**src/rtl/multicycle_controller_pkg.sv**
```systemverilog
// ---------------------------------------------------------------------------
// multicycle_controller_pkg
// Definitions shared by the multicycle RV32I control FSM and its datapath
// neighbours (alu_decoder uses the same ALU_op codes):
//   - state encodings (also exported on the debug state port)
//   - major opcode constants for the supported instructions
//   - ALU_op codes and datapath mux-select codes
// ---------------------------------------------------------------------------
package multicycle_controller_pkg;

  typedef enum logic [3:0] {
    S_FETCH     = 4'd0,
    S_DECODE    = 4'd1,
    S_MEM_ADR   = 4'd2,
    S_MEM_READ  = 4'd3,
    S_MEM_WB    = 4'd4,
    S_MEM_WRITE = 4'd5,
    S_EXEC_R    = 4'd6,
    S_EXEC_I    = 4'd7,
    S_ALU_WB    = 4'd8,
    S_JAL       = 4'd9,
    S_BEQ       = 4'd10,
    S_TRAP      = 4'd15
  } state_t;

  // Major opcodes, instr[6:0]
  localparam logic [6:0] OP_LW  = 7'b0000011;
  localparam logic [6:0] OP_SW  = 7'b0100011;
  localparam logic [6:0] OP_R   = 7'b0110011;
  localparam logic [6:0] OP_I   = 7'b0010011;
  localparam logic [6:0] OP_JAL = 7'b1101111;
  localparam logic [6:0] OP_BEQ = 7'b1100011;

  // ALU_op codes understood by alu_decoder
  localparam logic [1:0] ALU_OP_ADD   = 2'b00;
  localparam logic [1:0] ALU_OP_SUB   = 2'b01;
  localparam logic [1:0] ALU_OP_FUNCT = 2'b10;

  // ALU operand A select
  localparam logic [1:0] SRC_A_PC     = 2'b00;
  localparam logic [1:0] SRC_A_OLD_PC = 2'b01;
  localparam logic [1:0] SRC_A_RS1    = 2'b10;

  // ALU operand B select
  localparam logic [1:0] SRC_B_RS2  = 2'b00;
  localparam logic [1:0] SRC_B_IMM  = 2'b01;
  localparam logic [1:0] SRC_B_FOUR = 2'b10;

  // Result bus select
  localparam logic [1:0] RES_ALU_OUT = 2'b00;
  localparam logic [1:0] RES_DATA    = 2'b01;
  localparam logic [1:0] RES_ALU     = 2'b10;

  // Memory address select
  localparam logic ADR_PC     = 1'b0;
  localparam logic ADR_RESULT = 1'b1;

  // lw and sw share the address-generation path; bit 5 tells them apart.
  function automatic logic is_mem_op(input logic [6:0] op);
    return (op == OP_LW) || (op == OP_SW);
  endfunction

endpackage

```
**src/rtl/multicycle_controller_wait_counter.sv**
```systemverilog
// ---------------------------------------------------------------------------
// multicycle_controller_wait_counter
// Saturating 4-bit stall counter used to stretch memory-access states.
//   clock   : system clock
//   reset_n : asynchronous active-low reset, counter -> 0
//   clear   : synchronous clear (has priority over enable)
//   enable  : count up by one while below limit
//   limit   : saturation value; the counter never passes or wraps it
//   done    : high while the count equals limit
// ---------------------------------------------------------------------------
module multicycle_controller_wait_counter (
  input  logic       clock,
  input  logic       reset_n,
  input  logic       clear,
  input  logic       enable,
  input  logic [3:0] limit,
  output logic       done
);

  logic [3:0] count_reg;

  always_ff @(posedge clock or negedge reset_n) begin
    if (!reset_n) begin
      count_reg <= 4'd0;
    end else if (clear) begin
      count_reg <= 4'd0;
    end else if (enable && (count_reg < limit)) begin
      count_reg <= count_reg + 4'd1;
    end
  end

  assign done = (count_reg == limit);

endmodule

```
**src/rtl/multicycle_controller.sv**
```systemverilog
// ---------------------------------------------------------------------------
// multicycle_controller
// Main control FSM of the multicycle RV32I core. Steps each instruction
// through fetch / decode / execute / memory / writeback and drives the
// datapath selects and write enables. Supports lw, sw, R-type, I-type ALU,
// jal and beq; anything else enters a sticky TRAP state.
//   clock      : system clock
//   reset_n    : asynchronous active-low reset
//   opcode     : instr[6:0] from the instruction register
//   ALU_op     : to alu_decoder (00 add, 01 sub, 10 funct-decoded)
//   ALU_src_A  : 00 PC, 01 old PC, 10 rs1
//   ALU_src_B  : 00 rs2, 01 immediate, 10 constant 4
//   result_src : 00 ALU-out reg, 01 data reg, 10 live ALU result
//   adr_src    : memory address, 0 PC, 1 result
//   IR_write   : load IR and old-PC registers
//   PC_update  : unconditional PC write
//   branch     : PC write qualified by ALU zero
//   reg_write  : register-file write
//   mem_write  : data-memory write
//   illegal    : high while trapped
//   state      : current state encoding (debug)
// Parameter MEM_WAIT (0-15): extra stall cycles in FETCH and MEM_READ.
// ---------------------------------------------------------------------------
module multicycle_controller
  import multicycle_controller_pkg::*;
#(
  parameter int MEM_WAIT = 0
) (
  input  logic       clock,
  input  logic       reset_n,
  input  logic [6:0] opcode,
  output logic [1:0] ALU_op,
  output logic [1:0] ALU_src_A,
  output logic [1:0] ALU_src_B,
  output logic [1:0] result_src,
  output logic       adr_src,
  output logic       IR_write,
  output logic       PC_update,
  output logic       branch,
  output logic       reg_write,
  output logic       mem_write,
  output logic       illegal,
  output logic [3:0] state
);

  state_t state_reg;
  state_t state_next;

  logic wait_clear;
  logic wait_enable;
  logic wait_done;

  // Raw enables decoded from state; gated with reset_n before leaving.
  logic ir_write_raw;
  logic pc_update_raw;
  logic branch_raw;
  logic reg_write_raw;
  logic mem_write_raw;

  // -------------------------------------------------------------------------
  // Stall counter: counts only in the memory-access states and restarts on
  // every state change, so each FETCH/MEM_READ visit waits MEM_WAIT cycles.
  // -------------------------------------------------------------------------
  assign wait_enable = (state_reg == S_FETCH) || (state_reg == S_MEM_READ);
  assign wait_clear  = (state_next != state_reg);

  multicycle_controller_wait_counter u_wait (
    .clock   (clock),
    .reset_n (reset_n),
    .clear   (wait_clear),
    .enable  (wait_enable),
    .limit   (4'(MEM_WAIT)),
    .done    (wait_done)
  );

  // -------------------------------------------------------------------------
  // State register
  // -------------------------------------------------------------------------
  always_ff @(posedge clock or negedge reset_n) begin
    if (!reset_n) begin
      state_reg <= S_FETCH;
    end else begin
      state_reg <= state_next;
    end
  end

  // -------------------------------------------------------------------------
  // Next-state logic. opcode is only looked at in DECODE and MEM_ADR.
  // -------------------------------------------------------------------------
  always_comb begin
    state_next = state_reg;
    case (state_reg)
      S_FETCH: begin
        if (wait_done) state_next = S_DECODE;
      end
      S_DECODE: begin
        if (is_mem_op(opcode))    state_next = S_MEM_ADR;
        else if (opcode == OP_R)   state_next = S_EXEC_R;
        else if (opcode == OP_I)   state_next = S_EXEC_I;
        else if (opcode == OP_JAL) state_next = S_JAL;
        else if (opcode == OP_BEQ) state_next = S_BEQ;
        else                       state_next = S_TRAP;
      end
      S_MEM_ADR: begin
        state_next = opcode[5] ? S_MEM_WRITE : S_MEM_READ;
      end
      S_MEM_READ: begin
        if (wait_done) state_next = S_MEM_WB;
      end
      S_MEM_WB:    state_next = S_FETCH;
      S_MEM_WRITE: state_next = S_FETCH;
      S_EXEC_R:    state_next = S_ALU_WB;
      S_EXEC_I:    state_next = S_ALU_WB;
      S_ALU_WB:    state_next = S_FETCH;
      S_JAL:       state_next = S_ALU_WB;
      S_BEQ:       state_next = S_FETCH;
      S_TRAP:      state_next = S_TRAP;
      // Unused encodings are treated as a fault and trap.
      default:     state_next = S_TRAP;
    endcase
  end

  // -------------------------------------------------------------------------
  // Moore output decode
  // -------------------------------------------------------------------------
  always_comb begin
    ALU_op        = ALU_OP_ADD;
    ALU_src_A     = SRC_A_PC;
    ALU_src_B     = SRC_B_RS2;
    result_src    = RES_ALU_OUT;
    adr_src       = ADR_PC;
    ir_write_raw  = 1'b0;
    pc_update_raw = 1'b0;
    branch_raw    = 1'b0;
    reg_write_raw = 1'b0;
    mem_write_raw = 1'b0;
    illegal       = 1'b0;
    case (state_reg)
      S_FETCH: begin
        ALU_src_A  = SRC_A_PC;
        ALU_src_B  = SRC_B_FOUR;
        ALU_op     = ALU_OP_ADD;
        result_src = RES_ALU;
        adr_src    = ADR_PC;
        // Latch the instruction and advance PC only once memory data is valid.
        ir_write_raw  = wait_done;
        pc_update_raw = wait_done;
      end
      S_DECODE: begin
        // Precompute the branch target: old PC + immediate.
        ALU_src_A = SRC_A_OLD_PC;
        ALU_src_B = SRC_B_IMM;
        ALU_op    = ALU_OP_ADD;
      end
      S_MEM_ADR: begin
        ALU_src_A = SRC_A_RS1;
        ALU_src_B = SRC_B_IMM;
        ALU_op    = ALU_OP_ADD;
      end
      S_MEM_READ: begin
        adr_src    = ADR_RESULT;
        result_src = RES_ALU_OUT;
      end
      S_MEM_WB: begin
        result_src    = RES_DATA;
        reg_write_raw = 1'b1;
      end
      S_MEM_WRITE: begin
        adr_src       = ADR_RESULT;
        result_src    = RES_ALU_OUT;
        mem_write_raw = 1'b1;
      end
      S_EXEC_R: begin
        ALU_src_A = SRC_A_RS1;
        ALU_src_B = SRC_B_RS2;
        ALU_op    = ALU_OP_FUNCT;
      end
      S_EXEC_I: begin
        ALU_src_A = SRC_A_RS1;
        ALU_src_B = SRC_B_IMM;
        ALU_op    = ALU_OP_FUNCT;
      end
      S_ALU_WB: begin
        result_src    = RES_ALU_OUT;
        reg_write_raw = 1'b1;
      end
      S_JAL: begin
        // PC <- branch target from DECODE; ALU forms old PC + 4 for rd.
        ALU_src_A     = SRC_A_OLD_PC;
        ALU_src_B     = SRC_B_FOUR;
        ALU_op        = ALU_OP_ADD;
        result_src    = RES_ALU_OUT;
        pc_update_raw = 1'b1;
      end
      S_BEQ: begin
        ALU_src_A  = SRC_A_RS1;
        ALU_src_B  = SRC_B_RS2;
        ALU_op     = ALU_OP_SUB;
        result_src = RES_ALU_OUT;
        branch_raw = 1'b1;
      end
      S_TRAP: begin
        illegal = 1'b1;
      end
      default: begin
        illegal = 1'b0;
      end
    endcase
  end

  // Reset drops every write enable immediately, without waiting for a clock;
  // in reset the state is FETCH, which would otherwise request IR_write.
  assign IR_write  = ir_write_raw  & reset_n;
  assign PC_update = pc_update_raw & reset_n;
  assign branch    = branch_raw    & reset_n;
  assign reg_write = reg_write_raw & reset_n;
  assign mem_write = mem_write_raw & reset_n;

  assign state = state_reg;

endmodule

```
**config.mk**
```make
export PLATFORM = asap7
export DESIGN_NAME = multicycle_controller
export DESIGN_NICKNAME = d
export VERILOG_FILES = /design/src/rtl/multicycle_controller_pkg.sv /design/src/rtl/multicycle_controller_wait_counter.sv /design/src/rtl/multicycle_controller.sv
export SDC_FILE = /design/constraint.sdc
export NUM_CORES = 1
export LEC_CHECK = 0
export ABC_AREA = 0
export BUFFER_PORTS_ARGS = -buffer_cell BUFx2_ASAP7_75t_R
export CAP_MARGIN = 0
export CORE_UTILIZATION = 54
export CORNER = TC
export CTS_CLUSTER_DIAMETER = 30
export DETAILED_ROUTE_END_ITERATION = 12
export GPL_ROUTABILITY_DRIVEN = 0
export PLACE_DENSITY = 0.87
export SYNTH_ARGS = -nofsm -noshare
export SYNTH_HDL_FRONTEND = slang
export SYNTH_HIERARCHICAL = 1
export SYNTH_MINIMUM_KEEP_SIZE = 0
export SYNTH_SLANG_ARGS = --single-unit
```
**constraint.sdc**
```tcl
# times in ps, capacitances in fF
create_clock -name clock -period 500 [get_ports clock]
set_input_delay 25 -clock clock [delete_from_list [all_inputs] [get_ports clock]]
set_output_delay 25 -clock clock [all_outputs]
set_load 10 [all_outputs]
```
# --- After elaboration in Yosys (flattened, before gate mapping) ---
# Cells that the tools add are included.
op_classes:
  n_addsub: 1
  n_mul: 0
  div: 0
  magnitude_cmp: 1
  n_eq_ne: 18
  shifts: 0
  mux: 22
  bitwise: 5
  reduce_logical: 15
op_table:
  columns: ["cell", "count"]
  rows:
  - ["$mux W4", 7]
  - ["$pmux W4 S6", 1]
  - ["$eq A4 B3 Y1 const B", 4]
  - ["$eq A4 B4 Y1 const B", 4]
  - ["$pmux W2 S2", 4]
  - ["$eq A7 B6 Y1 const B", 2]
  - ["$eq A7 B7 Y1 const B", 2]
  - ["$reduce_or A2 Y1", 5]
  - ["$mux W3", 3]
  - ["$eq A4 B2 Y1 const B", 2]
  - ["$logic_not A4 Y1", 2]
  - ["$reduce_or A4 Y1", 2]
  - ["$eq A7 B2 Y1 const B", 1]
  - ["$eq A7 B5 Y1 const B", 1]
  - ["$mux W1", 6]
  - ["$reduce_or A3 Y1", 2]
  - ["$and A1 B1 Y1", 5]
  - ["$add A4 B1 Y4 const B", 1]
  - ["$eq A4 B1 Y1 const B", 1]
  - ["$lt A4 B1 Y1 const B", 1]
  - ["$ne A4 B4 Y1", 1]
  - ["$logic_or A1 B1 Y1", 2]
  - ["$pmux W1 S2", 1]
  - ["$reduce_bool A2 Y1", 1]
  - ["$logic_and A1 B1 Y1", 1]
totals:
  register_bits: 8
  latch_bits: 0
  ram_bits: 0
  mem_bits_ro: 0
  out_inout_bits: 19
  mem_count: 0

# --- Longest topological paths before layout ---
# Gate-level depths: netlist (run 1).
depth:
  ltp_word: 9
  ltp_mapped: 12

# --- Cells and area by module ---
# Netlist (run 1), hierarchy kept.
modules_own_cells:
  columns: ["module", "n_inst", "cells_per_inst", "area_per_inst_um2"]
  rows:
  - ["multicycle_controller", 1, 82, 8.821]
  - ["multicycle_controller_wait_counter", 1, 35, 4.884]

# --- Worst setup path before layout (run 1) ---
# No wires, ideal clock.
synth_timing:
  path_kind: "reg2reg"
  startpoint: "register u_wait.count_reg[2]"
  endpoint: "register u_wait.count_reg[2]"
  arrival_time_ps: 377.5
  t_required_ps: 476.9
  setup_slack_ps: 99.4
  path_stages_with_launch: 13
  path_buffers: 1
  period_less_slack_ps: 400.6
  cell_sequence: "DFFASRHQNx1 -> XNOR2x1 -> NOR2x1 -> AND4x1 -> NAND2x1 -> OAI21x1 -> AO221x1 -> BUFx6f -> AO22x2 -> OR3x1 -> OR2x4 -> AO21x1 -> OAI21x1"
synth_via:
  elab_chain_len: 5
synth_rtl:
  columns: ["element", "line_no", "rtl"]
  rows:
  - ["start, declared", "multicycle_controller_wait_counter.sv:20", "logic [3:0] count_reg;"]
  - ["start signal, assigned", "multicycle_controller_wait_counter.sv:28", "count_reg <= count_reg + 4'd1;"]
  - ["$logic_not A4 Y1 *", "multicycle_controller_wait_counter.sv:32", "assign done = (count_reg == limit);"]
  - ["net wait_done", "multicycle_controller.sv:51", "logic wait_done;"]
  - ["$mux W4 (on tied branches)", "multicycle_controller.sv:94, multicycle_controller.sv:108", null]
  - ["$pmux W4 S6 *", "multicycle_controller.sv:92", "case (state_reg)"]
  - ["net state_next[2]", "multicycle_controller.sv:47", "state_t state_next;"]
  - ["$ne A4 B4 Y1 *", "multicycle_controller.sv:65", "assign wait_clear = (state_next != state_reg);"]
  - ["net wait_clear", "multicycle_controller.sv:49", "logic wait_clear;"]
  - ["$mux W4 or $reduce_bool A2 Y1 (tied branches)", null, null]
# Mark *: on every way through the listed nets, which the timed path passes. The rest lies on a longest branch. The select of a mux whose other input is x is not followed.
# A chain may end at the register's enable or synchronous reset.

# --- Worst setup path in the final report (run 1) ---
layout_timing:
  startpoint: "register u_wait.count_reg[3]"
  endpoint: "register u_wait.count_reg[2]"
# Same word-level chain as after synthesis.

==> run summary, run 1 <==
The run finished with clean final reports. After layout, the minimum clock period comes to 422 ps. For the final database, setup skew stands at 3.15 ps. Compared with the post-synthesis result, the final layout area differs by 25.4%. The cell area that synthesis handed to floorplanning was 13.7 um2. The share of the cycle needed by the critical path after routing came out at 84.4%. Walking the worst path, the cells encountered are XNOR2x2 > NOR2x1 > AND4x1 > OAI22x1 > AND2x2 > OR3x1 > XNOR2x1 > OR3x1 > OR2x4 > AO21x1 > OAI21x1. The post-synthesis register bit count is 8, and the number of placement rows is 18. The first detailed-routing pass ran for 2 iterations. The region available for standard cell placement spans 24.1 um2.

By count the netlist is led by 10 x INVx1_ASAP7_75t_R, 9 x NAND2x1_ASAP7_75t_R, 8 x AND3x1_ASAP7_75t_R, 8 x DFFASRHQNx1_ASAP7_75t_R, 8 x OA21x2_ASAP7_75t_R. Excluding fillers, the count of instances in the completed layout stands at 195. The proportion of layout cells with a drive suffix above 1 is 38.4%. By startpoint and endpoint, the worst setup path is classified as register to register. The power density over the cells is 14100 nW/um2. The die covers 49.5 um2. After detailed placement, the design holds a cell count of 191. Entering global routing, the biggest net connects 16 pins.

A synthesized cell averages 0.117 um2. Type of destination of the critical path: a register. The routed length per instance was 1.46 um; the critical path data arrival time was 444 ps. The clock group share of total power was 5.2%; the transition at the pin with the smallest max-transition slack was 128 ps. The switching power of the nets was 0.144 mW.

The detailed-route via count came out at 1239. The buffers inserted during post-CTS setup optimization was 0; the port buffer count was 27. Clock-pin slew was measured on the worst setup and hold paths at 17 ps.

The leakage power summed over all cells came out at 12.6 nW. The first global-routing pass estimated 471 um of wire. Synthesis produced 117 cells.

CTS placed an instance of BUFx2_ASAP7_75t_R at the clock tree root. For this run, the post-layout net count is 170. Setup violations remaining at the end of the flow were counted as 0. In this run, post-CTS repair resized a total of 0 instances.

The number of antenna diodes in the final layout is 0. The count of endpoints failing hold in the final timing report was 0. The most area-hungry cell type in the Yosys netlist is DFFASRHQNx1_ASAP7_75t_R. Summed over all nets, wire length on M4 after detailed routing comes to 33 um. Using the TritonRoute via totals, the vias-per-cell ratio works out to 6.35. After detailed routing, the wire length on M2 is 96 um.

By instance count, the cell type seen most on the critical path is OR3x1_ASAP7_75t_R. Critical path's largest stage delay: 69 ps. The path class of the tightest hold or removal check is input pin to async pin. The number of global-route vias before repair was 1101. The tools report the worst slew margin relative to its limit as 60.1%. In the post-synthesis netlist, the cell with the most instances is INVx1_ASAP7_75t_R. Setup slack on the critical path of the routed design comes to 78.1 ps. Detailed routing placed a total of 140 um of wire on M3. The routed design has 284 um of wire. Setup repair after global routing left no endpoint under its margin. For this run, the register share of the synthesized area comes to 22.1%.

The share of synthesized flip-flops with an asynchronous set or reset is 100%. The worst hold margin came out at 0.711 ps. The logs give 0 for the number of max-slew violations in the final report and 79.4 ps for the pre-CTS setup slack. The CTS H-tree depth was 1; the HPWL reported at the end of detailed placement was 226 um. TritonCTS built the clock tree. Measured along the x axis, the die boundary spans 7.04 um.

Once the floorplan was initialized, standard cells occupied 56.8% of the core. After detailed routing, the number of remaining DRC violations is 0. The sum of negative setup slack was 0 ps.

The run gives 37 as the count of distinct cell types in the synthesized netlist. Internal power comes to 0.0987 mW. Global routing used 7.14% of the available tracks.

Max-cap violations in this run came to 0. After layout, the design draws a total of 0.242 mW. The logs give 3 for the number of CTS-inserted buffers and 33 for the yosys synthesis warning count. The tools report the type of origin of the critical path as a register.

The count of nets left with antenna violations once routing finished came out at 0. The clock drives 8 sinks. In this run, the number of DRC markers left after iteration 0 of detailed routing was 26. The sum of overflow across all layers after global routing was 0; the source-to-sink clock delay at the later pin of the worst-skew pair was 38 ps. Measured along the y axis, the die boundary spans 7.04 um. For this run, the top clock speed supported by timing is 2370 MHz. The slowest stage of the critical path belongs to the cell DFFASRHQNx1_ASAP7_75t_R. Of the post-synthesis cell area, the dominant cell type holds 22.1%. By area the synthesized netlist is led by DFFASRHQNx1_ASAP7_75t_R 22%, OA21x2_ASAP7_75t_R 6.0%, NAND2x1_ASAP7_75t_R 5.7%. The clock passes through at most 2 buffers.

28 I/O pins were placed. The run gives 522 ps as the required time at the worst-slack endpoint. Sequential cells burn 18.5% of the power. Of the total power, the share spent switching nets is 59.3%. The combinational fraction of design power came out at 76.3%.

Among all flip-flop cells after synthesis, the most frequent one is DFFASRHQNx1_ASAP7_75t_R. IR analysis of the VDD net gives a maximum drop of 5640 uV. The maximum fanout along the worst path was 5.
-- power groups by stage --
stage                     combinational, mW  sequential [mW]  clock, mW
after floorplan                       0.177           0.0314          0
after CTS                             0.185           0.0446     0.0123
after global placement                0.182           0.0446          0
final                                 0.185           0.0449     0.0127
after global routing                  0.191           0.0457     0.0131
after detailed placement              0.184           0.0448          0
-- cell usage in the layout, fill, tap and decap left out, drive strengths merged --
cell	synthesis	routed
AND2	5	5
AND3	9	9
AND4	5	5
AO21	7	7
AO22	2	2
AO221	2	2
AO222	1	1
AOI211	1	1
BUF	6	31
DFFASRHQN	8	8
INV	13	13
MAJ	1	1
NAND2	10	10
NOR2	6	6
OA21	8	8
OA211	1	1
OA31	1	1
OAI21	4	4
OAI22	2	2
OR2	3	3
OR3	7	7
OR4	6	6
TIEHI	2	8
TIELO	1	12
XNOR2	3	3
XOR2	3	3
-- worst max-delay path, delay by kind of cell, from the launching register on --
kind                      cells  cell delay, ps
DFF                           1              69
and+or+nand+nor               6             210
AOI/OAI and AO/OA             3              54
xor gates and xnor gates      2              72
-- worst paths after layout --
kind                                      from  slack [ps]             endpoint  cells past startpoint
setup reg to reg           u_wait/count_reg[3]          78  u_wait/count_reg[2]                     11
setup / recovery           u_wait/count_reg[3]          78  u_wait/count_reg[2]                     11
max in group asynchronous              reset_n         481             state[2]                      2
hold reg to reg            u_wait/count_reg[3]          64  u_wait/count_reg[3]                      1
min in group clock                   opcode[5]          45             state[2]                      4
hold / removal                         reset_n         0.7  u_wait/count_reg[2]                      2
-- metrics by stage --
stage                     utilization, %  cell area (um2)
after floorplan                        -             14.4
after CTS                           71.2             17.2
after global placement              70.0             16.9
after detailed placement            70.0             16.9
final                               71.2             17.2
after global routing                71.2             17.2
-- metal layers --
layer / track usage, % / share of wire, %
M2: 15.8 / 34
M4: 2.09 / 12
M5: 2.65 / 4.2
M6: 0 / 0
M3: 14.4 / 49
M7: 0 / 0
-- kinds of logic after synthesis --
kind of cell	Yosys count	share of synthesized area, %
simple gates	51	34.9
flops	8	22.1
compound gates	29	25.1
other cells	3	0.957
fa+ha+maj	1	0.957
xor+xnor	6	7.23
buf+inv	19	8.72
-- repair_timing --
| item | in CTS | in global routing |
|---|---|---|
| hold buffers | 1 | 0 |
| endpoints found under the hold margin | 8 | 0 |
| endpoints found under the setup margin | 0 | 0 |
-- cell type report --
type,instances,area [um2]
tap,36,1.05
timing repair buffer,28,2.04
fill,142,6.95
inverter,13,0.627
multi-input combinational,87,9.35
sequential,8,3.03
tie,20,0.875
clock buffer,3,0.219
Note: power is estimated with default switching activity, not from simulation.
==> inputs of run 2 (changes only) <==
==> constraint.sdc (replaced) <==
# times in ps, capacitances in fF
create_clock -name clock -period 390 [get_ports clock]
set_input_delay 19.5 -clock clock [delete_from_list [all_inputs] [get_ports clock]]
set_output_delay 19.5 -clock clock [all_outputs]
set_load 10 [all_outputs]
==> run 2 against run 1 <==
Effect of this change:
- power grew 32%
- flip-flop and latch count did not move
- clock-buffer cell count unchanged
- sequential share of layout area decreased by 0.99 points
- combinational power rose by 43%
- non-clock buffer count rose by 11
- die area did not move
- hold slack better by 20 ps
- final cell count is 5.6% higher
- sequential power fell by 8.7%
- register-to-register slack lost 70 ps
- setup slack got worse by 70 ps
==> run summary, run 2 (synthesis gave the netlist of run 1 again) <==
First-pass iteration count of the detailed router: 4 (+2). The total of max-cap violations was 0 (unchanged); the number of fill cells was 139 (-2.1%). The transition at the pin with the smallest max-transition slack was 64.1 ps (-63.5 ps). The share of the cycle needed by the critical path after routing works out to 97.8% (+13 points). Critical path start-end classification: register to register.

The tools report the number of nets in the layout as 181 (+6.5%). Maximum fanout along the worst path: 5 (unchanged). The minimum period implied by the final worst setup slack is 381 ps (-40.4 ps), and the final antenna-violating net count is 0 (unchanged).

Global-route wire length before repair: 518 um (+10%). For the number of global-route vias before repair, the log shows 1239 (+13%). Type of origin of the critical path: a register.

The proportion of layout cells with a drive suffix above 1 was 42.9% (+4.6 points); the leakage power summed over all cells was 14.2 nW (+13%). The vertical die dimension works out to 7.04 um (unchanged). The setup slack on the worst flop-to-flop path is 9 ps (-70 ps). The run gives 1257 (+1.5%) as the detailed-route via count. Setup repair after global routing left no endpoint under its margin. The run gives 2 (unchanged) as the maximum buffer depth of the clock tree.

The logs give 0 (unchanged) for the number of max-slew violations in the final report and 31 um (-6.1%) for the wire length on M4. The HPWL reported at the end of detailed placement is 251 um (+11%). The run gives 95 um (-1.0%) as the total routed wire length on the M2 layer. Number of diodes: 0 (unchanged). The flow ran to the end, and the final reports show no timing, DRC or antenna violations.

The depth of the worst register-to-register path works out to 11 (unchanged). The required time at the worst-slack endpoint is 411 ps (-111 ps). The source-to-sink clock delay at the later pin of the worst-skew pair was 37 ps (about the same). The commonest non-fill, non-tap cell in the layout was BUFx2_ASAP7_75t_R.

The run gives 0 (unchanged) as the sum of overflow across all layers after global routing. The root buffer cell chosen for the clock tree is BUFx2_ASAP7_75t_R. Total I/O pin count: 28 (unchanged). For the final routed wirelength across all metal layers, the log shows 304 um (+7.0%). The tools report the CTS H-tree depth as 1 (unchanged). The endpoint identified for the worst register-to-register timing path is u_wait/count_reg[2]. The detailed router used layers up to and including M5. The worst slew margin relative to its limit is 80.0% (+20 points). In the layout the commonest cells are 32 x BUFx2_ASAP7_75t_R, 12 x TIELOx1_ASAP7_75t_R, 10 x INVx1_ASAP7_75t_R, 10 x BUFx3_ASAP7_75t_R, 9 x NAND2x1_ASAP7_75t_R. From synthesis to final layout, the design area changed by 32.9%. The port buffer count came out at 27 (unchanged). The number of CTS-inserted buffers came out at 3 (unchanged). For the worst clock skew, the log shows 1.98 ps (-1.18 ps). The routed length per instance works out to 1.48 um (+1.3%).

The core outline area is 24.1 um2 (unchanged). The sum of negative setup slack was 0 ps (unchanged); the critical path data arrival time was 403 ps (-42 ps). The clock-pin slew reported for the worst setup and hold paths after clock tree synthesis is 16 ps (about the same), and the wire length on M3 is 161 um (+15%). The maximum number of pins on one net before global-route repair came out at 13 (-3).

The area enclosed by the die boundary came out at 49.5 um2 (unchanged). For the count of endpoints failing hold in the final timing report, the log shows 0 (unchanged). The aggregate global-route resource usage was 7.93% (+0.79 points). The worst setup path is captured at a register. The power density over the cells was 17600 nW/um2 (+25%); the number of failing setup endpoints in the final timing report was 0 (unchanged). The chip width was 7.04 um (unchanged). The tools report the final core utilization as 75.4% (+4.2 points). The number of vias per cell after detailed routing came out at 6.10 (-4.0%). The worst register-to-register path begins at u_wait/count_reg[3]. The number of sinks handled by clock tree synthesis came out at 8 (unchanged). The path category of the worst min-delay check was input pin to async pin. The starting utilization of the core area came out at 56.8% (unchanged). The achievable clock frequency was 2620 MHz (+11%). The number of placement rows is 18 (unchanged), and the worst vdd rail ir drop is 5350 uV (-5.2%). The post-detailed-route DRC marker count came out at 0 (unchanged). TritonCTS built the clock tree. Startpoint of the worst setup timing path: u_wait/count_reg[3]. The tools report the number of DRC violations after detailed-routing iteration 0 as 7 (-73%).
[run 2: cell count changes in the layout (fill, tap and decap cells not counted)]
| cell | previous run | this run |
|---|---|---|
| BUFx3_ASAP7_75t_R | 0 | 10 |
| AND4x1_ASAP7_75t_R | 5 | 4 |
| BUFx2_ASAP7_75t_R | 31 | 32 |
| OR2x4_ASAP7_75t_R | 1 | 0 |
| AND4x2_ASAP7_75t_R | 0 | 1 |
| OR2x6_ASAP7_75t_R | 0 | 1 |
[run 2: cell type report]
class / instances / area, um2 / share of cell area, %
Sequential cell: 8 / 3.03 / 16.7
Tap cell: 36 / 1.05 / 5.76
Inverter: 13 / 0.627 / 3.44
Multi-Input combinational cell: 87 / 9.42 / 51.7
Tie cell: 20 / 0.875 / 4.80
Timing Repair Buffer: 39 / 2.99 / 16.4
Clock buffer: 3 / 0.219 / 1.20
[run 2: metal layers]
metal	up-vias	GRT usage, %
M7	-	0
M6	0	0
M5	0	3.41
M4	18	2.42
M3	83	17.6
M2	662	15.1
M1	494	-
[run 2: timing repair]
item                                    in CTS  in global routing
endpoints found under the setup margin       0                  0
gates resized for setup                      0                  0
hold buffers                                 2                  0
endpoints found under the hold margin        8                  0
setup buffers                                0                  0
[run 2: worst max path at each step]
stage,to,slack [ps],cells after the start
floorplan,u_wait/count_reg[2],3,12
global placement,u_wait/count_reg[2],15,11
detailed placement,u_wait/count_reg[2],8,11
CTS,u_wait/count_reg[2],9,11
global route,u_wait/count_reg[2],0.7,11
finish,u_wait/count_reg[2],9,11
[run 2: report_power, final]
part | switching (mW) | leakage [nW] | total, mW | internal [mW]
registers | 0.0112 | 1.23 | 0.0410 | 0.0298
logic | 0.166 | 12.8 | 0.264 | 0.0986
clock network | 0.00821 | 0.205 | 0.0161 | 0.00788
total | 0.185 | 14.2 | 0.321 | 0.136
[run 2: stage by stage]
step                      worst slack (ps)  area (um2)  instances  power (mW)  hold WS [ps]
after floorplan                       3.27        14.5        134       0.268         -1.66
after global placement                14.8        17.8        201       0.303          24.6
after detailed placement              7.67        17.8        201       0.305          24.8
after CTS                             8.89        18.2        206       0.321          20.4
after global routing                 0.658        18.2        206       0.332          20.7
final                                 8.54        18.2        206       0.321          20.4
[run 2: worst max-delay path, cell delays in order (launching register included)]
cell and delay [ps]:
DFFASRHQNx1_ASAP7_75t_R 62, XNOR2x2_ASAP7_75t_R 41, NOR2x1_ASAP7_75t_R 11, AND4x2_ASAP7_75t_R 40, OAI22x1_ASAP7_75t_R 14, AND2x2_ASAP7_75t_R 23, OR3x1_ASAP7_75t_R 35, XNOR2x1_ASAP7_75t_R 23
OR3x1_ASAP7_75t_R 47, OR2x6_ASAP7_75t_R 34, AO21x1_ASAP7_75t_R 25, OAI21x1_ASAP7_75t_R 8
==> inputs of run 3 (changes only) <==
--- a/config.mk
+++ b/config.mk
@@ -8,12 +8,14 @@
 export ABC_AREA = 0
 export BUFFER_PORTS_ARGS = -buffer_cell BUFx2_ASAP7_75t_R
 export CAP_MARGIN = 0
-export CORE_UTILIZATION = 54
+export CORE_UTILIZATION = 55
 export CORNER = TC
+export CTS_BUF_LIST = BUFx8_ASAP7_75t_R
 export CTS_CLUSTER_DIAMETER = 30
 export DETAILED_ROUTE_END_ITERATION = 12
 export GPL_ROUTABILITY_DRIVEN = 0
-export PLACE_DENSITY = 0.87
+export GPL_TIMING_DRIVEN = 0
+export PLACE_DENSITY = 0.88
 export SYNTH_ARGS = -nofsm -noshare
 export SYNTH_HDL_FRONTEND = slang
 export SYNTH_HIERARCHICAL = 1
==> run 3 against run 2 <==
Effect of this change:
- sequential power grew 2%
- clock-buffer cell count did not move
- setup slack got worse by 2.2 ps
- sequential share of layout area decreased by 0.55 points
- die area shrank 1.3%
- critical path type unchanged
- global-route usage is 0.79 points higher
==> run summary, run 3 (synthesis gave the netlist of run 1 again) <==
The run gives 407 ps (+5 ps) as the critical path data arrival time. The library cell used most frequently in the layout, excluding fill and tap cells, is BUFx2_ASAP7_75t_R. The type of destination of the critical path is a register. The run gives 247 um (-1.6%) as the HPWL reported at the end of detailed placement. The area of the multi-input gates was 9.43 um2 (+0.15%). The tools report the aggregate global-route resource usage as 8.72% (+0.79 points). The logs give 184 (+1.7%) for the number of nets in the layout and 15.4 nW (+8.1%) for the leakage power summed over all cells. For the worst vdd rail ir drop, the log shows 8750 uV (+64%). The tightest min-delay check is of the input pin to async pin type. The core outline area is 23.9 um2 (-1.1%).

The critical path start-end classification was register to register. The flow ran to the end, and the final reports show no timing, DRC or antenna violations. The number of max-slew violations in the final report is 0 (unchanged), and the proportion of layout cells with a drive suffix above 1 is 44.5% (+1.6 points). Switching share of power: 54.2% (-3.4 points). The CTS H-tree depth is 1 (unchanged).

The run gives 18.8 um2 (+3.4%) as the final standard cell area without fillers. The number of sinks handled by clock tree synthesis is 8 (unchanged). The area enclosed by the die boundary is 48.9 um2 (-1.3%), and the total I/O pin count is 28 (unchanged).

The number of placement rows was 18 (unchanged); the proportion of power drawn by flip-flops and latches was 11.7% (-1.1 points). The worst slew margin relative to its limit was 80.4% (+0.44 points). The vertical die dimension works out to 6.99 um (-0.65%). Achievable clock frequency: 2610 MHz (-0.58%).

The sum of negative setup slack was 0 ps (unchanged). The number of global-route vias before repair is 1290 (+4.1%), and the number of diodes is 0 (unchanged). The global-route wire length before repair is 546 um (+5.4%), and the internal cell power is 0.164 mW (+20%). For the register area, the log shows 3.03 um2 (unchanged). The tools report the sum of overflow across all layers after global routing as 0 (unchanged). The number of fill cells was 138 (-0.72%); the transition at the pin with the smallest max-transition slack was 62.7 ps (-1.40 ps).

In the layout the commonest cells are 32 x BUFx2_ASAP7_75t_R, 12 x TIELOx1_ASAP7_75t_R, 10 x INVx1_ASAP7_75t_R. Chip width: 6.99 um (-0.65%). The source-to-sink clock delay at the later pin of the worst-skew pair came out at 42 ps (+5 ps). For the switching power of the nets, the log shows 0.194 mW (+5.0%). The final core utilization is 78.9% (+3.5 points), and the combinational fraction of design power is 78.5% (-3.7 points). The share of the cycle needed by the critical path after routing is 98.4% (+0.57 points).

For the area after detailed placement, the log shows 17.5 um2 (-1.7%). The port buffer count is 27 (unchanged). The power density over the cells is 19000 nW/um2 (+7.8%). Number of failing setup endpoints in the final timing report: 0 (unchanged).

Setup repair after global routing left no endpoint under its margin. The count of endpoints failing hold in the final timing report was 0 (unchanged); the number of vias per cell after detailed routing was 6.50 (+6.6%). For the starting utilization of the core area, the log shows 57.4% (+0.62 points).

The minimum period implied by the final worst setup slack works out to 384 ps (+2.23 ps). The maximum fanout along the worst path was 4 (-1); the number of CTS-inserted buffers was 3 (unchanged). The number of DRC violations after detailed-routing iteration 0 is 39 (+32).

TritonCTS built the clock tree. The final routed wirelength across all metal layers is 350 um (+15%), and the clock group share of total power is 9.8% (+4.8 points). The first-pass iteration count of the detailed router came out at 2 (-2).

Relative to the synthesized area, the layout overhead comes to 37.4%. The post-detailed-route DRC marker count is 0 (unchanged), and the routed length per instance is 1.67 um (+13%). The logs give 11 (-2) for the maximum number of pins on one net before global-route repair and 0 (unchanged) for the total of max-cap violations. The detailed-route via count came out at 1359 (+8.1%). Type of origin of the critical path: a register. Worst clock skew: 0.861 ps (-1.12 ps). The clock-pin slew reported for the worst setup and hold paths after clock tree synthesis is 10 ps (-6 ps), and the maximum buffer depth of the clock tree is 2 (unchanged). The final antenna-violating net count was 0 (unchanged). Required time at the worst-slack endpoint: 414 ps (+3 ps).

Clock tree root buffer cell: BUFx8_ASAP7_75t_R.
-- run 3: final cells by class --
type | count | area share (%)
repair buffers | 36 | 14.5
flip-flops and latches | 8 | 16.1
multi-input cells | 87 | 50.1
plain buffers | 6 | 3.02
clock buffers | 3 | 2.79
inverters | 13 | 3.33
well taps | 36 | 5.57
tie cells | 20 | 4.64
-- run 3: what timing repair did --
| action | CTS | global route |
|---|---|---|
| setup buffers | 3 | 4 |
| pin swaps | 0 | 2 |
| endpoints found under the hold margin | 8 | 0 |
| hold buffers | 2 | 0 |
| gates resized for setup | 1 | 0 |
| endpoints found under the setup margin | 4 | 1 |
-- run 3: per-stage QoR --
step	cells	hold WS, ps	power (mW)	setup WS, ps
CTS	205	17.9	0.346	2.61
floorplan	134	-1.66	0.268	3.27
global route	209	21.1	0.367	0.438
global placement	197	25.0	0.305	-14.3
finish	209	18.7	0.358	6.32
detailed placement	197	24.8	0.307	-20.8
-- run 3: layer usage --
metal	wire (um)	GRT usage, %	vias up
M1	-	-	500
M5	7	3.36	0
M6	0	0	0
M3	177	17.1	102
M2	115	16.9	744
M4	49	5.56	13
M7	0	0	-
-- run 3: final timing paths --
check / start / endpoint / slack (ps) / cells past startpoint
setup / recovery: u_wait/count_reg[3] / u_wait/count_reg[0] / 6 / 12
hold / removal: reset_n / u_wait/count_reg[3] / 19 / 3
setup reg to reg: u_wait/count_reg[3] / u_wait/count_reg[0] / 6 / 12
hold reg to reg: u_wait/count_reg[0] / u_wait/count_reg[0] / 88 / 3
max in group asynchronous: reset_n / state[2] / 358 / 3
min in group clock: opcode[2] / state[3] / 41 / 3
-- run 3: worst max-delay path, cell delays in order, from the launching register on --
cell,delay (ps)
DFFASRHQNx1_ASAP7_75t_R,60
XNOR2x2_ASAP7_75t_R,43
NOR2x1_ASAP7_75t_R,12
AND4x2_ASAP7_75t_R,43
OAI22x1_ASAP7_75t_R,15
AND2x2_ASAP7_75t_R,21
OR3x1_ASAP7_75t_R,36
XNOR2x1_ASAP7_75t_R,24
OR3x2_ASAP7_75t_R,43
BUFx3_ASAP7_75t_R,24
NOR2x1_ASAP7_75t_R,12
OAI21x1_ASAP7_75t_R,14
NAND2x1_ASAP7_75t_R,14
-- run 3: power groups by stage --
stage,clock network [mW],registers (mW),logic (mW)
CTS,0.0355,0.0418,0.268
floorplan,0,0.0403,0.228
finish,0.0352,0.0418,0.281
detailed placement,0,0.0422,0.265
global route,0.0367,0.0424,0.288
global placement,0,0.0416,0.263
